This design was run with modified .lib files in place of the original ASAP7 PDK's. Gate delays, capacitances and power were changed (see the excerpt below), so these are not the results of the original ASAP7. The PDK's .lef, .gds and wire RC files are unchanged.

**src/rtl/serial_tx4_if.sv**
```systemverilog
// serial_tx4_if -- handshake and serial-line bundle for serial_tx4.
// master: the side that requests frames (drives EN, load, D).
// slave : the transmitter itself.
// Handshake: a word on D is taken on any rising edge where ready=1 and
// load=1 (EN does not matter); ready stays low for the whole frame, so
// load while busy has no effect. state_dbg mirrors the FSM state register.
interface serial_tx4_if #(
  parameter int DATA_W = 4
);
  logic              EN;
  logic              load;
  logic [DATA_W-1:0] D;
  logic              ready;
  logic              TX;
  logic              busy;
  logic              done;
  logic [2:0]        state_dbg;

  modport master (
    output EN, load, D,
    input  ready, TX, busy, done, state_dbg
  );

  modport slave (
    input  EN, load, D,
    output ready, TX, busy, done, state_dbg
  );
endinterface

```
**src/rtl/serial_tx4.sv**
```systemverilog
// serial_tx4 -- serial frame transmitter, the sending end of the
// serial-in/parallel-out D-register receiver.
// Frame: start(0), D LSB first, [even parity], stop(1). The frame only
// advances on edges where EN=1; loading ignores EN.
// Optional feature: define SERIAL_TX4_PARITY_EN to add the PARITY state,
// which sends the XOR of the captured word between the last data bit and stop.
// Reset: synchronous, active-low.
module serial_tx4 #(
  parameter int DATA_W = 4
) (
  input logic          clock,
  input logic          reset,
  serial_tx4_if.slave  bus
);

  localparam int CNT_W = (DATA_W > 1) ? $clog2(DATA_W) : 1;
  localparam logic [CNT_W-1:0] LAST_BIT = CNT_W'(DATA_W - 1);

`ifdef SERIAL_TX4_PARITY_EN
  typedef enum logic [2:0] {
    S_IDLE   = 3'd0,
    S_START  = 3'd1,
    S_DATA   = 3'd2,
    S_PARITY = 3'd3,
    S_STOP   = 3'd4
  } state_t;
`else
  typedef enum logic [2:0] {
    S_IDLE   = 3'd0,
    S_START  = 3'd1,
    S_DATA   = 3'd2,
    S_STOP   = 3'd4
  } state_t;
`endif

  state_t            state_q, state_d;
  logic [DATA_W-1:0] shift_q, shift_d;
  logic [CNT_W-1:0]  cnt_q,   cnt_d;
  logic              tx_q,    tx_d;
  logic              done_q,  done_d;
`ifdef SERIAL_TX4_PARITY_EN
  logic              par_q,   par_d;
`endif

  // Next-state, datapath and registered-output computation.
  always_comb begin
    state_d = state_q;
    shift_d = shift_q;
    cnt_d   = cnt_q;
    done_d  = 1'b0;
`ifdef SERIAL_TX4_PARITY_EN
    par_d   = par_q;
`endif

    case (state_q)
      S_IDLE: begin
        if (bus.load) begin
          shift_d = bus.D;
`ifdef SERIAL_TX4_PARITY_EN
          par_d   = ^bus.D;
`endif
          state_d = S_START;
        end
      end
      S_START: begin
        if (bus.EN) begin
          cnt_d   = '0;
          state_d = S_DATA;
        end
      end
      S_DATA: begin
        if (bus.EN) begin
          if (cnt_q == LAST_BIT) begin
`ifdef SERIAL_TX4_PARITY_EN
            state_d = S_PARITY;
`else
            state_d = S_STOP;
`endif
          end else begin
            cnt_d   = cnt_q + CNT_W'(1);
            shift_d = shift_q >> 1;
          end
        end
      end
`ifdef SERIAL_TX4_PARITY_EN
      S_PARITY: begin
        if (bus.EN) state_d = S_STOP;
      end
`endif
      S_STOP: begin
        if (bus.EN) begin
          state_d = S_IDLE;
          done_d  = 1'b1;
        end
      end
      default: state_d = S_IDLE;
    endcase

    // TX is registered, so it is derived from where the FSM is going; a
    // frozen FSM (EN=0) therefore re-selects the same bit and TX holds.
    case (state_d)
      S_START: tx_d = 1'b0;
      S_DATA:  tx_d = shift_d[0];
`ifdef SERIAL_TX4_PARITY_EN
      S_PARITY: tx_d = par_d;
`endif
      default: tx_d = 1'b1;
    endcase
  end

  // State and datapath registers with synchronous active-low reset.
  always_ff @(posedge clock) begin
    if (!reset) begin
      state_q <= S_IDLE;
      shift_q <= '0;
      cnt_q   <= '0;
      tx_q    <= 1'b1;
      done_q  <= 1'b0;
`ifdef SERIAL_TX4_PARITY_EN
      par_q   <= 1'b0;
`endif
    end else begin
      state_q <= state_d;
      shift_q <= shift_d;
      cnt_q   <= cnt_d;
      tx_q    <= tx_d;
      done_q  <= done_d;
`ifdef SERIAL_TX4_PARITY_EN
      par_q   <= par_d;
`endif
    end
  end

  assign bus.ready     = (state_q == S_IDLE);
  assign bus.busy      = (state_q != S_IDLE);
  assign bus.TX        = tx_q;
  assign bus.done      = done_q;
  assign bus.state_dbg = state_q;

endmodule

```
**src/flat_wrapper.sv**
```systemverilog
// flat-port wrapper written by rule: the top's interface ports become plain ports
module serial_tx4_flat 
#(
  parameter int DATA_W = 4
)
  (clock, reset, bus_EN, bus_load, bus_D, bus_ready, bus_TX, bus_busy, bus_done, bus_state_dbg);
  serial_tx4_if #(.DATA_W(DATA_W)) bus_i ();
  input logic clock;
  input logic reset;
  input wire logic [$bits(bus_i.EN)-1:0] bus_EN;
  input wire logic [$bits(bus_i.load)-1:0] bus_load;
  input wire logic [$bits(bus_i.D)-1:0] bus_D;
  output wire logic [$bits(bus_i.ready)-1:0] bus_ready;
  output wire logic [$bits(bus_i.TX)-1:0] bus_TX;
  output wire logic [$bits(bus_i.busy)-1:0] bus_busy;
  output wire logic [$bits(bus_i.done)-1:0] bus_done;
  output wire logic [$bits(bus_i.state_dbg)-1:0] bus_state_dbg;
  assign bus_i.EN = bus_EN;
  assign bus_i.load = bus_load;
  assign bus_i.D = bus_D;
  assign bus_ready = bus_i.ready;
  assign bus_TX = bus_i.TX;
  assign bus_busy = bus_i.busy;
  assign bus_done = bus_i.done;
  assign bus_state_dbg = bus_i.state_dbg;
  serial_tx4 #(.DATA_W(DATA_W)) u_core (.clock(clock), .reset(reset), .bus(bus_i));
endmodule
```
**config.mk**
```make
export PLATFORM = asap7
export DESIGN_NAME = serial_tx4_flat
export DESIGN_NICKNAME = d
export VERILOG_FILES = /design/src/rtl/serial_tx4_if.sv /design/src/rtl/serial_tx4.sv /design/src/flat_wrapper.sv
export SDC_FILE = /design/constraint.sdc
export NUM_CORES = 1
export LEC_CHECK = 0
export BUFFER_PORTS_ARGS = -buffer_cell BUFx2_ASAP7_75t_R
export CAP_MARGIN = 10
export CORE_MARGIN = 1
export CORE_UTILIZATION = 46
export CORNER = TC
export CTS_CLUSTER_DIAMETER = 15
export DETAILED_ROUTE_END_ITERATION = 7
export GPL_TIMING_DRIVEN = 0
export HOLD_SLACK_MARGIN = 3.0
export PLACE_DENSITY = 0.77
export SLEW_MARGIN = 20
export SYNTH_ARGS = -nofsm -noshare
export SYNTH_HDL_FRONTEND = slang
export SYNTH_SLANG_ARGS = --single-unit
export TC_NLDM_LIB_FILES = /design/modified/asap7sc7p5t_AO_RVT_TT_nldm_211120.lib /design/modified/asap7sc7p5t_INVBUF_RVT_TT_nldm_220122.lib /design/modified/asap7sc7p5t_OA_RVT_TT_nldm_211120.lib /design/modified/asap7sc7p5t_SIMPLE_RVT_TT_nldm_211120.lib /design/modified/asap7sc7p5t_SEQ_RVT_TT_nldm_220123.lib
```
**constraint.sdc**
```tcl
# times in ps, capacitances in fF
create_clock -name clock -period 165 [get_ports clock]
set_clock_uncertainty 15 [all_clocks]
set_input_delay 16.5 -clock clock [delete_from_list [all_inputs] [get_ports clock]]
set_output_delay 16.5 -clock clock [all_outputs]
set_load 0.5 [all_outputs]
```
**asap7_excerpts/config.mk**
```make
# Some lines of asap7/config.mk
# The design's config.mk overrides what is set with ?=.
export DONT_USE_CELLS          = *x1p*_ASAP7* *xp*_ASAP7*
export DONT_USE_CELLS          += SDF* ICG*
export IO_PLACER_H             ?= M4
export IO_PLACER_V             ?= M5
export PLACE_DENSITY ?= 0.60
export MIN_ROUTING_LAYER       ?= M2
export MIN_CLK_ROUTING_LAYER   ?= M4
export MAX_ROUTING_LAYER       ?= M7
```
**asap7_excerpts/tech.lef**
```lef
# Some lines of asap7/lef/asap7_tech_1x_201209.lef
LAYER M1
  TYPE ROUTING ;
  DIRECTION VERTICAL ;
  PITCH 0.036 ;
  WIDTH 0.018 ;
END M1
LAYER M2
  TYPE ROUTING ;
  DIRECTION HORIZONTAL ;
  WIDTH 0.018 ;
  PITCH 0.045 0.036 ;
END M2
LAYER M3
  TYPE ROUTING ;
  DIRECTION VERTICAL ;
  PITCH 0.036 ;
  WIDTH 0.018 ;
END M3
LAYER M4
  TYPE ROUTING ;
  DIRECTION HORIZONTAL ;
  PITCH 0.048 ;
  WIDTH 0.024 ;
END M4
LAYER M5
  TYPE ROUTING ;
  DIRECTION VERTICAL ;
  PITCH 0.048 ;
  WIDTH 0.024 ;
END M5
LAYER M6
  TYPE ROUTING ;
  DIRECTION HORIZONTAL ;
  PITCH 0.064 ;
  WIDTH 0.032 ;
END M6
LAYER M7
  TYPE ROUTING ;
  DIRECTION VERTICAL ;
  PITCH 0.064 ;
  WIDTH 0.032 ;
  TYPE ROUTING ;
  DIRECTION VERTICAL ;
END M7
# Some lines of asap7/lef/asap7sc7p5t_28_R_1x_220121a.lef
SITE asap7sc7p5t
  CLASS CORE ;
  SIZE 0.054 BY 0.270 ;
END asap7sc7p5t
```
**asap7_excerpts/setRC.tcl**
```tcl
# Some lines of asap7/setRC.tcl
# kohm/um and fF/um, for estimates until the routed wires are extracted.
set_layer_rc -layer M2 -resistance 4.62311E-02 -capacitance 1.84542E-01
set_layer_rc -layer M3 -resistance 3.63251E-02 -capacitance 1.53955E-01
set_layer_rc -layer M4 -resistance 2.03083E-02 -capacitance 1.89434E-01
set_layer_rc -layer M5 -resistance 1.93005E-02 -capacitance 1.71593E-01
set_layer_rc -layer M6 -resistance 1.18619E-02 -capacitance 1.76146E-01
set_layer_rc -layer M7 -resistance 1.25311E-02 -capacitance 1.47030E-01
set_wire_rc -signal -resistance 3.23151E-02 -capacitance 1.73323E-01
set_wire_rc -clock -resistance 5.13971E-02 -capacitance 1.44549E-01
```
**asap7_excerpts/modified/cells.lib**
```liberty
/* Modified .lib (not the original ASAP7 values) */
/* An excerpt, not the whole library; the values are the modified ones that the flow read. It holds,
   for a selection of cell families, the type with the most total area after synthesis of the first
   run. It also covers part of the worst setup path after synthesis of the first run. Some of that
   path's arcs have their delay table, with only the index points near the path's slews and loads.
   Of an arc's conditions, only those that set its delay on the path are kept. The other tables are
   samples, cut to their first index points. Units and nominal conditions, the same in each file,
   are given once. Other cells, attributes and tables are omitted. */
/* /design/modified/asap7sc7p5t_AO_RVT_TT_nldm_211120.lib (modified) */
library (asap7sc7p5t_AO_RVT_TT_nldm_211120) {
  delay_model : table_lookup;
  capacitive_load_unit (1,ff);
  leakage_power_unit : "1pW";
  time_unit : "1ps";
  voltage_unit : "1V";
  nom_voltage : 0.7;
  lu_table_template (delay_template_7x7_x1) {
    variable_1 : input_net_transition;
    variable_2 : total_output_net_capacitance;
  }
  cell (AO32x1_ASAP7_75t_R) {
    area : 0.11664;
    leakage_power () {
      value : 239.085;
    }
    pin (Y) {
      direction : output;
      function : "(A1 * A2 * A3) + (B1 * B2)";
      timing () {
        related_pin : "A1";
        timing_sense : positive_unate;
        timing_type : combinational;
        cell_rise (delay_template_7x7_x1) {
          index_1 ("5, 10");
          index_2 ("0.72, 1.44, 2.88");
          values ( \
            "15.197, 17.7175, 22.1336", \
            "16.0852, 18.6425, 23.057" \
          );
        }
      }
    }
    pin (A1) {
      direction : input;
      capacitance : 0.376799;
      rise_capacitance : 0.373883;
      fall_capacitance : 0.376799;
    }
    pin (A2) {
      direction : input;
      capacitance : 0.312654;
      rise_capacitance : 0.312654;
      fall_capacitance : 0.309887;
    }
    pin (A3) {
      direction : input;
      capacitance : 0.348995;
      rise_capacitance : 0.348995;
      fall_capacitance : 0.345788;
    }
    pin (B1) {
      direction : input;
      capacitance : 0.332288;
      rise_capacitance : 0.332288;
      fall_capacitance : 0.332278;
    }
    pin (B2) {
      direction : input;
      capacitance : 0.30085;
      rise_capacitance : 0.30085;
      fall_capacitance : 0.296605;
    }
  }
}
/* /design/modified/asap7sc7p5t_INVBUF_RVT_TT_nldm_220122.lib (modified) */
library (asap7sc7p5t_INVBUF_RVT_TT_nldm_211120) {
  lu_table_template (delay_template_7x7_x1) {
    variable_1 : input_net_transition;
    variable_2 : total_output_net_capacitance;
  }
  cell (BUFx6f_ASAP7_75t_R) {
    area : 0.1458;
    leakage_power () {
      value : 564.795;
    }
    pin (Y) {
      direction : output;
      function : "A";
      timing () {
        related_pin : "A";
        timing_sense : positive_unate;
        timing_type : combinational;
        cell_fall (delay_template_7x7_x1) {
          index_1 ("10, 20");
          index_2 ("2.88, 5.76, 11.52");
          values ( \
            "17.1552, 19.3381, 22.9925", \
            "20.6226, 22.7745, 26.4293" \
          );
        }
      }
    }
    pin (A) {
      direction : input;
      capacitance : 1.14273;
      rise_capacitance : 1.14161;
      fall_capacitance : 1.14273;
    }
  }
  cell (INVx1_ASAP7_75t_R) {
    area : 0.04374;
    leakage_power () {
      value : 65.9949;
    }
    pin (Y) {
      direction : output;
      function : "!A";
      timing () {
        related_pin : "A";
        timing_sense : negative_unate;
        timing_type : combinational;
        cell_rise (delay_template_7x7_x1) {
          index_1 ("5, 10, 20");
          index_2 ("0.72, 1.44");
          values ( \
            "6.76901, 9.64443", \
            "8.52537, 11.3836", \
            "11.3613, 14.9632" \
          );
        }
      }
    }
    pin (A) {
      direction : input;
      capacitance : 0.477345;
      rise_capacitance : 0.477345;
      fall_capacitance : 0.477128;
    }
  }
}
/* /design/modified/asap7sc7p5t_OA_RVT_TT_nldm_211120.lib (modified) */
library (asap7sc7p5t_OA_RVT_TT_nldm_211120) {
  lu_table_template (delay_template_7x7_x1) {
    variable_1 : input_net_transition;
    variable_2 : total_output_net_capacitance;
  }
  power_lut_template (power_template_7x7_x1) {
    variable_1 : input_transition_time;
    variable_2 : total_output_net_capacitance;
  }
  cell (OA21x2_ASAP7_75t_R) {
    area : 0.10206;
    leakage_power () {
      value : 334.305;
    }
    pin (Y) {
      direction : output;
      function : "(A1 * B) + (A2 * B)";
      timing () {
        related_pin : "A2";
        timing_sense : positive_unate;
        timing_type : combinational;
        cell_fall (delay_template_7x7_x1) {
          index_1 ("5, 10");
          index_2 ("1.44, 2.88");
          values ( \
            "14.2498, 16.3217", \
            "15.0677, 17.1464" \
          );
        }
      }
      internal_power () {
        related_pin : "B";
        when : "(!A1 * A2)";
        rise_power (power_template_7x7_x1) {
          index_1 ("5, 10, 20");
          index_2 ("1.44, 2.88");
          values ( \
            "0.243717, 0.255495", \
            "0.238522, 0.249944", \
            "0.23265, 0.237938" \
          );
        }
      }
    }
    pin (A1) {
      direction : input;
      capacitance : 0.488122;
      rise_capacitance : 0.481488;
      fall_capacitance : 0.488122;
    }
    pin (A2) {
      direction : input;
      capacitance : 0.514704;
      rise_capacitance : 0.513853;
      fall_capacitance : 0.514704;
    }
    pin (B) {
      direction : input;
      capacitance : 0.503936;
      rise_capacitance : 0.503936;
      fall_capacitance : 0.497298;
    }
  }
  cell (OAI22x1_ASAP7_75t_R) {
    area : 0.1458;
    pin (Y) {
      direction : output;
      function : "(!A1 * !A2) + (!B1 * !B2)";
      timing () {
        related_pin : "A1";
        timing_sense : negative_unate;
        timing_type : combinational;
        when : "(!A2 * B1 * !B2)";
        cell_rise (delay_template_7x7_x1) {
          index_1 ("5, 10, 20");
          index_2 ("0.72, 1.44");
          values ( \
            "6.19446, 7.96776", \
            "6.94176, 8.72034", \
            "8.31156, 10.2526" \
          );
        }
      }
    }
    pin (A1) {
      direction : input;
      capacitance : 0.941838;
      rise_capacitance : 0.927714;
      fall_capacitance : 0.941838;
    }
    pin (A2) {
      direction : input;
      capacitance : 1.06322;
      rise_capacitance : 1.06322;
      fall_capacitance : 1.06154;
    }
    pin (B1) {
      direction : input;
      capacitance : 0.861298;
      rise_capacitance : 0.859821;
      fall_capacitance : 0.861298;
    }
    pin (B2) {
      direction : input;
      capacitance : 0.987175;
      rise_capacitance : 0.987175;
      fall_capacitance : 0.973544;
    }
  }
}
/* /design/modified/asap7sc7p5t_SIMPLE_RVT_TT_nldm_211120.lib (modified) */
library (asap7sc7p5t_SIMPLE_RVT_TT_nldm_211120) {
  lu_table_template (delay_template_7x7_x1) {
    variable_1 : input_net_transition;
    variable_2 : total_output_net_capacitance;
  }
  power_lut_template (power_template_7x7_x1) {
    variable_1 : input_transition_time;
    variable_2 : total_output_net_capacitance;
  }
  cell (AND3x1_ASAP7_75t_R) {
    area : 0.08748;
    leakage_power () {
      value : 185.398;
    }
    pin (Y) {
      direction : output;
      function : "(A * B * C)";
      timing () {
        related_pin : "C";
        timing_sense : positive_unate;
        timing_type : combinational;
        cell_fall (delay_template_7x7_x1) {
          index_1 ("20, 40");
          index_2 ("0.72, 1.44");
          values ( \
            "18.8527, 21.3216", \
            "23.8994, 26.4728" \
          );
        }
      }
      internal_power () {
        related_pin : "C";
        rise_power (power_template_7x7_x1) {
          index_1 ("5, 10");
          index_2 ("0.72, 1.44, 2.88");
          values ( \
            "0.162493, 0.169581, 0.1772", \
            "0.15715, 0.163913, 0.171577" \
          );
        }
      }
    }
    pin (A) {
      direction : input;
      capacitance : 0.448214;
      rise_capacitance : 0.447718;
      fall_capacitance : 0.448214;
    }
    pin (B) {
      direction : input;
      capacitance : 0.420291;
      rise_capacitance : 0.420291;
      fall_capacitance : 0.411237;
    }
    pin (C) {
      direction : input;
      capacitance : 0.41974;
      rise_capacitance : 0.41974;
      fall_capacitance : 0.409851;
    }
  }
  cell (NAND2x1_ASAP7_75t_R) {
    area : 0.08748;
    leakage_power () {
      value : 211.666;
    }
    pin (Y) {
      direction : output;
      function : "(!A) + (!B)";
      timing () {
        related_pin : "A";
        timing_sense : negative_unate;
        timing_type : combinational;
        cell_rise (delay_template_7x7_x1) {
          index_1 ("5, 10, 20");
          index_2 ("0.72, 1.44");
          values ( \
            "8.09414, 10.4062", \
            "9.43215, 11.8201", \
            "12.2855, 14.6285" \
          );
        }
      }
    }
    pin (A) {
      direction : input;
      capacitance : 0.683226;
      rise_capacitance : 0.683226;
      fall_capacitance : 0.65824;
    }
    pin (B) {
      direction : input;
      capacitance : 0.683328;
      rise_capacitance : 0.682302;
      fall_capacitance : 0.683328;
    }
  }
  cell (NOR2x1_ASAP7_75t_R) {
    area : 0.08748;
    leakage_power () {
      value : 201.054;
    }
    pin (Y) {
      direction : output;
      function : "(!A * !B)";
      timing () {
        related_pin : "A";
        timing_sense : negative_unate;
        timing_type : combinational;
        cell_rise (delay_template_7x7_x1) {
          index_1 ("5, 10");
          index_2 ("0.72, 1.44, 2.88");
          values ( \
            "8.35653, 10.8827, 15.8593", \
            "9.71036, 12.2565, 17.2589" \
          );
        }
      }
    }
    pin (A) {
      direction : input;
      capacitance : 0.841142;
      rise_capacitance : 0.809544;
      fall_capacitance : 0.841142;
    }
    pin (B) {
      direction : input;
      capacitance : 0.854431;
      rise_capacitance : 0.854431;
      fall_capacitance : 0.852356;
    }
  }
  cell (OR2x2_ASAP7_75t_R) {
    area : 0.08748;
    leakage_power () {
      value : 264.327;
    }
    pin (Y) {
      direction : output;
      function : "(A) + (B)";
      timing () {
        related_pin : "A";
        timing_sense : positive_unate;
        timing_type : combinational;
        cell_fall (delay_template_7x7_x1) {
          index_1 ("5, 10, 20");
          index_2 ("1.44, 2.88");
          values ( \
            "13.7422, 15.768", \
            "14.5532, 16.5731", \
            "16.0889, 18.11" \
          );
        }
      }
    }
    pin (A) {
      direction : input;
      capacitance : 0.334433;
      rise_capacitance : 0.327002;
      fall_capacitance : 0.334433;
    }
    pin (B) {
      direction : input;
      capacitance : 0.343704;
      rise_capacitance : 0.343704;
      fall_capacitance : 0.342909;
    }
  }
}
/* /design/modified/asap7sc7p5t_SEQ_RVT_TT_nldm_220123.lib (modified) */
library (asap7sc7p5t_SEQ_RVT_TT_nldm_220123) {
  lu_table_template (delay_template_7x7) {
    variable_1 : input_net_transition;
    variable_2 : total_output_net_capacitance;
  }
  power_lut_template (passive_power_template_7x1) {
    variable_1 : input_transition_time;
  }
  cell (DFFHQNx1_ASAP7_75t_R) {
    area : 0.2916;
    leakage_power () {
      value : 546.774;
    }
    pin (QN) {
      direction : output;
      function : "IQN";
      timing () {
        related_pin : "CLK";
        timing_sense : non_unate;
        timing_type : rising_edge;
        cell_fall (delay_template_7x7) {
          index_1 ("5, 10");
          index_2 ("2.88, 5.76");
          values ( \
            "54.8188, 66.3752", \
            "56.4353, 67.9921" \
          );
        }
      }
    }
    pin (CLK) {
      direction : input;
      capacitance : 0.360799;
      rise_capacitance : 0.360595;
      fall_capacitance : 0.360799;
      internal_power () {
        when : "(!D * !QN)";
        fall_power (passive_power_template_7x1) {
          index_1 ("5, 10, 20");
          values ( \
            "0.56236, 0.558997, 0.553216" \
          );
        }
      }
    }
    pin (D) {
      direction : input;
      capacitance : 0.424705;
      rise_capacitance : 0.424705;
      fall_capacitance : 0.422337;
    }
    ff (IQN,IQNN) {
      clocked_on : "CLK";
      next_state : "!D";
    }
  }
}
```
(results with the modified .lib)
# Use of the excerpt's cells after synthesis of the first run
# synth_cells_by_type
lib_cell	count	area_um2
DFFHQNx1	11	3.208
OA21x2	8	0.816
AND3x1	6	0.525
INVx1	11	0.481
AO32x1	3	0.350
NOR2x1	4	0.350
BUFx6f	2	0.292
NAND2x1	2	0.175
OR2x2	2	0.175
OAI22x1	1	0.146
other types (12)	15	1.618
all cells	65	8.136

# Cell delays on the worst setup path before layout of the first run
# Ideal clock, no wire load.
# synth_path_start
path_type	register to register
launch_clk_at_ps	0.0
# synth_arcs
lib_cell	arc	edges	input_transition_ps	fanout	load_cap_fF	arc_delay_ps	t_out_ps
DFFHQNx1	CLK->QN	rise->fall	0.0	8	3.71	56.5	56.5
AND3x1	C->Y	fall->fall	37.4	1	1.14	24.8	81.3
BUFx6f	A->Y	fall->fall	10.8	5	2.42	17.1	98.4
AND2x4	B->Y	fall->fall	7.2	5	2.78	17.4	115.8
OR2x2	A->Y	fall->fall	8.8	3	2.22	15.5	131.2
OA21x2	A2->Y	fall->fall	8.2	2	2.66	16.5	147.8
OAI22x1	A1->Y	fall->rise	9.3	1	0.42	6.1	153.9
# synth_capture
arrival_ps	153.9
required_time_ps	131.8
path_slack_ps	-22.1

(results with the modified .lib)
==> impl_metrics.ini, run 1 <==
[pwr]
sw_frac_of_total_pct = 24.6
leakage_nw = 22.5
p_switching_w = 0.0000452
cellPowerDensity_mw_per_mm2 = 14400
pwr-share-seq_pct = 46.4
comb_power_share_pct = 30.8
internal-power_w = 0.000138
clockPowerShare_pct = 22.8
peakVddDrop_mv = 4.33

[routing]
routed_via_density = 5.79
final_antenna_net_count = 0
routed_wirelength_um = 197
vias = 758
drtIter0Drc = 7
drc = 0
wl_per_cell_um = 1.50
dr.pass1.iters = 2

[global_route]
grt.busiest_layer = M3
grt_use_m2_pct = 13.1
grt_usage_pct = 6.95
grt_pass1_vias = 696
grt_use_m3_pct = 15.0
grt_overflow = 0
grt_max_degree = 8
grt_pass1_wl_um = 308
grtUsagem4_pct = 2.93

[cells_and_area]
final_core_util_pct = 75.8
antennaDiodeCount = 0
nFillCells = 81
fin_nets = 110
multiInputGateArea_um2 = 4.61
drive_above_1_share_pct = 59.4
area_growth_syn_to_layout_pct = 57.0
seqCellArea_um2 = 3.21

[worst_hold_path]
hold_start = bus_D[0]
min_path_type = in2reg

[clocking]
cts_root_buf = BUFx2
cts_htree_levels = 1
worstSkewPairLatency_ps = 39
clockBufferDepth = 2
cts_tree = built
clkTransAtPathRegs_ps = 16
cts_buffers = 3
clock-sinks = 11

[floorplan]
die_y_um = 6.21
die_area_um2 = 38.5
num_io_pins = 15
die_x_um = 6.21
initial_core_util_pct = 48.3
core_um2 = 16.8
row_count = 15

[worst_setup_path]
worst_ep_required_time_ps = 185
startpoint = u_core.bus.state_dbg[1]
worst-setup-path-type = reg2reg
crit_path_start_kind = flip-flop
path_cells = BUFx3 -> INVx4 -> AND5x2 -> OR2x2 -> OA21x2 -> NOR2x2
cp_top_family = simple AND/OR/NAND/NOR gates
slowest_delay_ps = 54
cp.arrival_ps = 202
crit_slowest_cell = DFFHQNx1
rr_startpoint = u_core.bus.state_dbg[1]
cp-end-kind = flip-flop
crit_fanout = 5
cp_num_buf_inv = 2
ff2ff_setup_slack_ps = -17

[yosys]
syn_nets = 73
syn_area_um2 = 8.14
yosysUniqueCellTypes = 22
avgSynthCellArea_um2 = 0.125
synth_seq_cells = 11
yosys_warnings = 1
netlist_instances = 65
synth_seq_area_share_pct = 39.4

[sta]
finalSetupViolCount = 15
rsz0062_at_grt = yes
slew_headroom_pct = 88.2
fin_ws_ps = -17.5
slew_violations = 0
timing.final.hold_violations = 0
min_period_ps = 182
finalCritPeriodShare_pct = 111
worst_slew_pin_slew_ps = 37.8
fmaxAchievable_ghz = 5.48

[status]
violations = setup timing
outcome = finished, violations left

[place]
place_hpwl_um = 100
gp_congestion = 0.493
numPortBuffers = 14
dp_worst_setup_slack_ps = -29.5

[job]
drv_cap = 0
## final cells by class
type / count / area share [%]
Sequential cell: 11 / 25.1
Multi-Input combinational cell: 38 / 36.1
Tap cell: 30 / 6.85
Clock inverter: 1 / 0.342
Clock buffer: 3 / 1.71
Inverter: 13 / 5.48
Timing Repair Buffer: 34 / 23.3
Buffer: 1 / 1.14
## stage by stage
| step | setup TNS [ps] | total power (W) | std cells | hold WS, ps | area (um2) |
|---|---|---|---|---|---|
| after floorplan | -85.6 | 0.000118 | 65 | -0.377 | 8.27 |
| after global placement | -155 | 0.000128 | 109 | 21.0 | 10.2 |
| after detailed placement | -145 | 0.000128 | 109 | 21.1 | 10.2 |
| after CTS | -117 | 0.000181 | 130 | 4.01 | 12.5 |
| after global routing | -229 | 0.000188 | 131 | 2.38 | 12.8 |
| final | -178 | 0.000183 | 131 | 3.70 | 12.8 |
## path summary, 6_finish.rpt
path / depth (start not counted) / to
worst max-delay path: 6 / u_core.shift_q[0]
worst min-delay path: 5 / u_core.bus.TX
worst max register to register: 6 / u_core.shift_q[0]
worst min register to register: 2 / u_core.shift_q[3]
## cell usage in the layout (no fill, tap or decap), types with 3 or more instances in the layout
master	netlist	final
AO32x1	3	3
BUFx3	0	9
BUFx2	1	23
OA21x2	8	8
DFFHQNx1	11	11
BUFx6f	2	6
NOR2x1	4	3
AND3x1	6	3
AND3x4	0	3
INVx1	11	10
## worst min-delay path: stages
cell and delay (ps):
BUFx2 14, BUFx2 17, AOI22x1 6, OA21x2 12, OAI22x1 4
## state kept, by name, indices dropped and copies added (netlist names)
name                  flops
u_core.bus.state_dbg      3
u_core.shift_q            4
u_core.bus.TX             1
u_core.bus.done           1
u_core.cnt_q              2
## per-layer routing
layer | up-vias | routed length, um
M1 | 290 | -
M2 | 409 | 65
M3 | 46 | 99
M4 | 13 | 18
M5 | 0 | 13
M6 | 0 | 0
M7 | - | 0
## power groups by stage
stage	Combinational [W]	Clock, W	Sequential [W]
2_1_floorplan	0.0000302	0	0.0000883
5_1_grt	0.0000581	0.0000445	0.0000852
3_3_place_gp	0.0000391	0	0.0000888
3_5_place_dp	0.0000393	0	0.0000887
4_1_cts	0.0000541	0.0000418	0.0000850
6_report	0.0000565	0.0000417	0.0000851
## timing repair
action,CTS,global route
hold endpoints to repair,10,0
pin swaps,11,4
hold buffers,11,0
gates resized for setup,18,4
endpoints found under the setup margin,13,15
setup buffers,8,1
## Yosys cell counts, drive strengths merged
library cell	instances	area, um2
AOI22	1	0.146
OR3	2	0.175
NOR3	1	0.160
AO32	3	0.350
AOI21	1	0.117
AND4	1	0.102
NAND2	2	0.175
AND2	2	0.233
NOR2	5	0.496
OA21	8	0.816
BUF	3	0.365
INV	13	0.598
DFFHQN	11	3.21
OR2	2	0.175
AND5	2	0.233
OAI21	1	0.117
AND3	6	0.525
OAI22	1	0.146
## logic make-up (layout without fill, tap and decap cells)
logic type | after synthesis | count (layout) | synth area share [%]
AND/OR/NAND/NOR | 23 | 23 | 28.0
buffers and inverters | 16 | 52 | 11.8
AO/OA/AOI/OAI | 15 | 15 | 20.8
flip-flops | 11 | 11 | 39.4
Power figures use the tool's default switching activity.
==> run 2, diff against run 1 <==
--- a/config.mk
+++ b/config.mk
@@ -5,10 +5,11 @@
 export SDC_FILE = /design/constraint.sdc
 export NUM_CORES = 1
 export LEC_CHECK = 0
+export ABC_AREA = 1
 export BUFFER_PORTS_ARGS = -buffer_cell BUFx2_ASAP7_75t_R
 export CAP_MARGIN = 10
 export CORE_MARGIN = 1
-export CORE_UTILIZATION = 46
+export CORE_UTILIZATION = 47
 export CORNER = TC
 export CTS_CLUSTER_DIAMETER = 15
 export DETAILED_ROUTE_END_ITERATION = 7
(results with the modified .lib)
==> run 2 against run 1 <==
  * The flow still finishes with violations (setup timing)
  * Critical endpoint is now bus_ready
  * Largest power group unchanged
  * Utilization fell by 2.7 points
  * Cell area grew 0.23%
  * Synthesized area is 10% higher
  * Largest cell class unchanged
  * Sequential cell count unchanged
  * Clock-buffer cell count is the same
==> impl_metrics.ini, run 2 <==
[worst_hold_path]
min_path_type = in2reg
hold_start = reset

[cells_and_area]
drive_above_1_share_pct = 48.6
fin_nets = 116
final_cell_mix = 26 x BUFx2, 14 x INVx1, 10 x DFFHQNx1
largest_reg_flops = 4
final_common_cell = BUFx2
finalNonFillerCells = 137
area_growth_syn_to_layout_pct = 42.5
antennaDiodeCount = 0
stdcell_area_um2 = 12.8
largest-register = u_core.shift_q

[routing]
drc = 0
drtIter0Drc = 12
wl_per_cell_um = 1.19
vias = 702
routed_wirelength_um = 163
routed_via_density = 5.12
final_antenna_net_count = 0
dr.pass1.iters = 4

[clocking]
cts_root_buf = BUFx2
clockBufferDepth = 2
cts_htree_levels = 1
clkTransAtPathRegs_ps = 18
clock-sinks = 11
cts_tree = built
worstSkewPairLatency_ps = 37
cts_buffers = 3

[floorplan]
die_y_um = 6.37
core_um2 = 17.5
die_area_um2 = 40.6
num_io_pins = 15
initial_core_util_pct = 51.3
die_x_um = 6.37
row_count = 15

[pwr]
peakVddDrop_mv = 5.56
cellPowerDensity_mw_per_mm2 = 14100
leakage_nw = 20.9

[yosys]
synth_seq_area_share_pct = 35.7
netlist_instances = 72
syn_nets = 80
synth_ff_type = DFFHQNx1
synth.most_common_cell = INVx1
async_flop_share_pct = 0
yosys.area.top_type = DFFHQNx1
syn_area_um2 = 8.98
synth_seq_cells = 11
yosys_warnings = 1
synth_commonest_cells = 14 x INVx1, 11 x DFFHQNx1, 6 x OR3x1
synth_top_area_share_pct = 35.7
avgSynthCellArea_um2 = 0.125
yosysUniqueCellTypes = 22
synthTopCellsByArea = DFFHQNx1 36%, INVx1 6.8%, OAI21x1 6.5%

[worst_setup_path]
crit_path_start_kind = flip-flop
cp-end-kind = output port
worst-setup-path-type = reg2out
crit_slowest_cell = DFFHQNx2
worst_ep_required_time_ps = 134
crit_fanout = 4
cp.arrival_ps = 149
slowest_delay_ps = 67
path_cells = NAND3x2 -> INVx2 -> BUFx3
startpoint = u_core.bus.state_dbg[0]
rr_startpoint = u_core.bus.state_dbg[1]

[place]
place_hpwl_um = 111
numPortBuffers = 13
gp_congestion = 0.480
dp.cells = 115
placed_area_um2 = 10.8

[status]
violations = setup timing
outcome = finished, violations left

[sta]
worst_slew_pin_slew_ps = 53.9
rsz0062_at_grt = yes
fmaxAchievable_ghz = 5.53
min_period_ps = 181
finalSetupViolCount = 16
slew_headroom_pct = 83.2
fin_ws_ps = -15.7
finalCritPeriodShare_pct = 110
slew_violations = 0
timing.final.hold_violations = 0

[job]
drv_cap = 0

[global_route]
grt_max_degree = 9
grt_pass1_wl_um = 283
grt_usage_pct = 5.33
grt_pass1_vias = 695
grt_overflow = 0
## run 2: routing by layer
layer	wire (um)	GRT usage [%]	vias up
M1	-	-	298
M2	60	9.88	369
M3	82	10.8	24
M4	11	3.06	11
M5	8	2.40	0
M6	0	0	0
M7	0	0	-
## run 2: power by group
part / switching, W / internal [W] / total, W / leakage, nW
clock: 0.0000228 / 0.0000187 / 0.0000416 / 0.315
sequential: 0.00000352 / 0.0000841 / 0.0000877 / 5.95
combinational: 0.0000219 / 0.0000295 / 0.0000514 / 14.7
total: 0.0000483 / 0.000132 / 0.000181 / 20.9
## run 2: cell type report
cell class	instances	area, um2
buffer	1	0.0875
fill	93	4.69
tap	30	0.875
sequential	11	3.22
inverter	17	0.831
multi-input combinational	42	4.94
clock inverter	1	0.0437
clock buffer	3	0.219
timing repair buffer	32	2.58
## run 2: logic make-up (layout without fill, tap and decap cells)
| kind of cell | after synthesis | in the layout | share of synthesized area, % |
|---|---|---|---|
| AOI/OAI and AO/OA | 18 | 18 | 24.5 |
| buffers and inverters | 19 | 54 | 11.4 |
| and+or+nand+nor | 24 | 24 | 28.4 |
| DFF | 11 | 11 | 35.7 |
## run 2: worst paths after layout
check / cells after the start / slack [ps] / endpoint
worst max-delay path: 3 / -16 / bus_ready
worst min-delay path: 3 / 5 / u_core.bus.state_dbg[2]
worst min register to register: 2 / 34 / u_core.shift_q[2]
worst max register to register: 6 / -12 / u_core.cnt_q[1]
## run 2: stage by stage
step	setup slack [ps]	hold slack [ps]	setup TNS (ps)	utilization, %	total power (W)
detailed placement	-17.5	19.9	-81.1	61.9	0.000131
floorplan	-10.7	-1.84	-35.2	-	0.000121
finish	-15.7	4.51	-153	73.2	0.000181
CTS	-17.7	3.49	-117	70.8	0.000179
global route	-20.4	3.74	-226	73.2	0.000186
global placement	-16.7	19.6	-73.7	61.9	0.000130
## run 2: what timing repair did
item                                    CTS  global route
pin swaps                                 4             6
setup buffers                             2             4
hold buffers                             13             0
gates cloned                              0             0
endpoints found under the hold margin    11             0
gates resized for setup                   6             1
endpoints found under the setup margin   12            15
## run 2: worst max-delay path, delay by kind of cell (launching register included)
| kind | cells | cell delay (ps) |
|---|---|---|
| DFF | 1 | 67 |
| and+or+nand+nor | 1 | 19 |
| buffers and inverters | 2 | 25 |
==> run 3, diff against run 2 <==
==> constraint.sdc (replaced) <==
# times in ps, capacitances in fF
create_clock -name clock -period 148 [get_ports clock]
set_clock_uncertainty 15 [all_clocks]
set_input_delay 14.8 -clock clock [delete_from_list [all_inputs] [get_ports clock]]
set_output_delay 14.8 -clock clock [all_outputs]
set_load 0.5 [all_outputs]
(results with the modified .lib)
==> run 3 against run 2 <==
  * The run still ends with setup timing unresolved
  * Highest routed layer unchanged
  * Sequential share of layout area fell by 0.14 points
  * Critical path depth rose by 2
  * Combinational power rose by 20%
  * Die area did not move
  * Non-clock buffer count did not move
==> impl_metrics.ini, run 3 (synthesized netlist as in run 2, its figures left out) <==
[routing]
wl_m2_um = 63
final_antenna_net_count = 0
dr.pass1.iters = 2
wl_m3_um = 90
wl_m4_um = 10
drc = 0
vias = 717
routed_via_density = 5.23
drtIter0Drc = 12
wl_per_cell_um = 1.28
routed_wirelength_um = 175

[clocking]
cts_htree_levels = 1
cts_tree = built
cts_buffers = 3
cts_root_buf = BUFx2
clock-sinks = 11
clockBufferDepth = 2
worstSkewPairLatency_ps = 37
clkTransAtPathRegs_ps = 18

[worst_hold_path]
min_path_type = in2reg

[place]
place_hpwl_um = 111
gp_congestion = 0.464
numPortBuffers = 13
dp.cells = 115

[floorplan]
num_io_pins = 15
die_x_um = 6.37
die_y_um = 6.37
initial_core_util_pct = 51.3
die_area_um2 = 40.6
core_um2 = 17.5
row_count = 15

[cells_and_area]
final_common_cell = BUFx2
largest_reg_flops = 4
finalNonFillerCells = 137
fin_nets = 116
nFillCells = 89
largest-register = u_core.shift_q
drive_above_1_share_pct = 49.5
area_growth_syn_to_layout_pct = 44.0
final_core_util_pct = 73.9
antennaDiodeCount = 0
final_cell_mix = 25 x BUFx2, 14 x INVx1, 9 x DFFHQNx1

[sta]
slew_headroom_pct = 83.4
finalCritPeriodShare_pct = 124
rsz0062_at_grt = yes
fmaxAchievable_ghz = 5.47
finalSetupViolCount = 16
timing.final.hold_violations = 0
slew_violations = 0
fin_ws_ps = -34.9
final.setup.tns_ps = -420
worst_slew_pin_slew_ps = 53.1
min_period_ps = 183

[worst_setup_path]
cp_num_buf_inv = 1
crit_slowest_cell = DFFHQNx2
worst-setup-path-type = reg2reg
crit_fanout = 7
cp-end-kind = flip-flop
cp.arrival_ps = 194
worst_ep_required_time_ps = 160
path_cells = NAND3x2 -> BUFx6f -> NOR2x2 -> AOI211x1 -> OA21x2
slowest_delay_ps = 69
crit_path_start_kind = flip-flop
cp_top_family = flip-flops

[status]
outcome = finished, violations left
violations = setup timing

[global_route]
grt_overflow = 0
grt_usage_pct = 5.58
grt_max_degree = 9
grt_pass1_wl_um = 287
grt_pass1_vias = 654

[pwr]
cellPowerDensity_mw_per_mm2 = 15900
power_w = 0.000206
leakage_nw = 21.1
peakVddDrop_mv = 6.26

[job]
drv_cap = 0
-- run 3: final cells by class --
class                   count  area (um2)  area share, %
well taps                  30       0.875           6.76
clock buffers               3       0.219           1.69
clock inverters             1      0.0437          0.338
inverters                  17       0.816           6.31
repair buffers             32        2.71           21.0
multi-input cells          42        4.94           38.2
plain buffers               1      0.0875          0.676
flip-flops and latches     11        3.24           25.0
-- run 3: per-stage QoR --
stage	hold WS (ps)	instance area (um2)	worst slack [ps]
floorplan	-3.54	9.07	-26.5
global placement	17.5	10.9	-34.8
detailed placement	18.0	10.9	-35.7
CTS	5.00	12.7	-33.0
global route	4.75	12.9	-38.4
finish	6.18	12.9	-34.9
-- run 3: repair_timing --
item | 4_1_cts | 5_1_grt
resized for setup | 7 | 1
setup buffers | 4 | 2
pin swaps | 8 | 7
endpoints found under the setup margin | 16 | 16
hold buffers | 13 | 0
endpoints found under the hold margin | 11 | 0
-- run 3: per-layer routing --
metal  global-route usage [%]  part of all wire (%)
M4                       1.73                   5.7
M2                       11.5                    36
M7                          0                     0
M5                       2.92                   5.1
M3                       11.2                    51
M6                          0                     0
-- run 3: worst min-delay path, stage by stage --
cell and delay [ps]:
BUFx2 14, BUFx3 18, NAND2x1 10, NAND2x1 6, OAI21x1 3, NAND2x1 4
-- run 3: path summary, 6_finish.rpt --
kind	startpoint	endpoint	slack, ps	cells past startpoint
worst max register to register	u_core.bus.state_dbg[1]	u_core.shift_q[0]	-35	5
worst max-delay path	u_core.bus.state_dbg[1]	u_core.shift_q[0]	-35	5
worst min register to register	u_core.shift_q[2]	u_core.shift_q[2]	33	2
worst min-delay path	bus_EN	u_core.bus.TX	6	6
-- run 3: power by group --
group          internal, W  switching (W)  total (W)
registers        0.0000940     0.00000435  0.0000983
logic            0.0000364      0.0000255  0.0000619
clock network    0.0000209      0.0000244  0.0000453
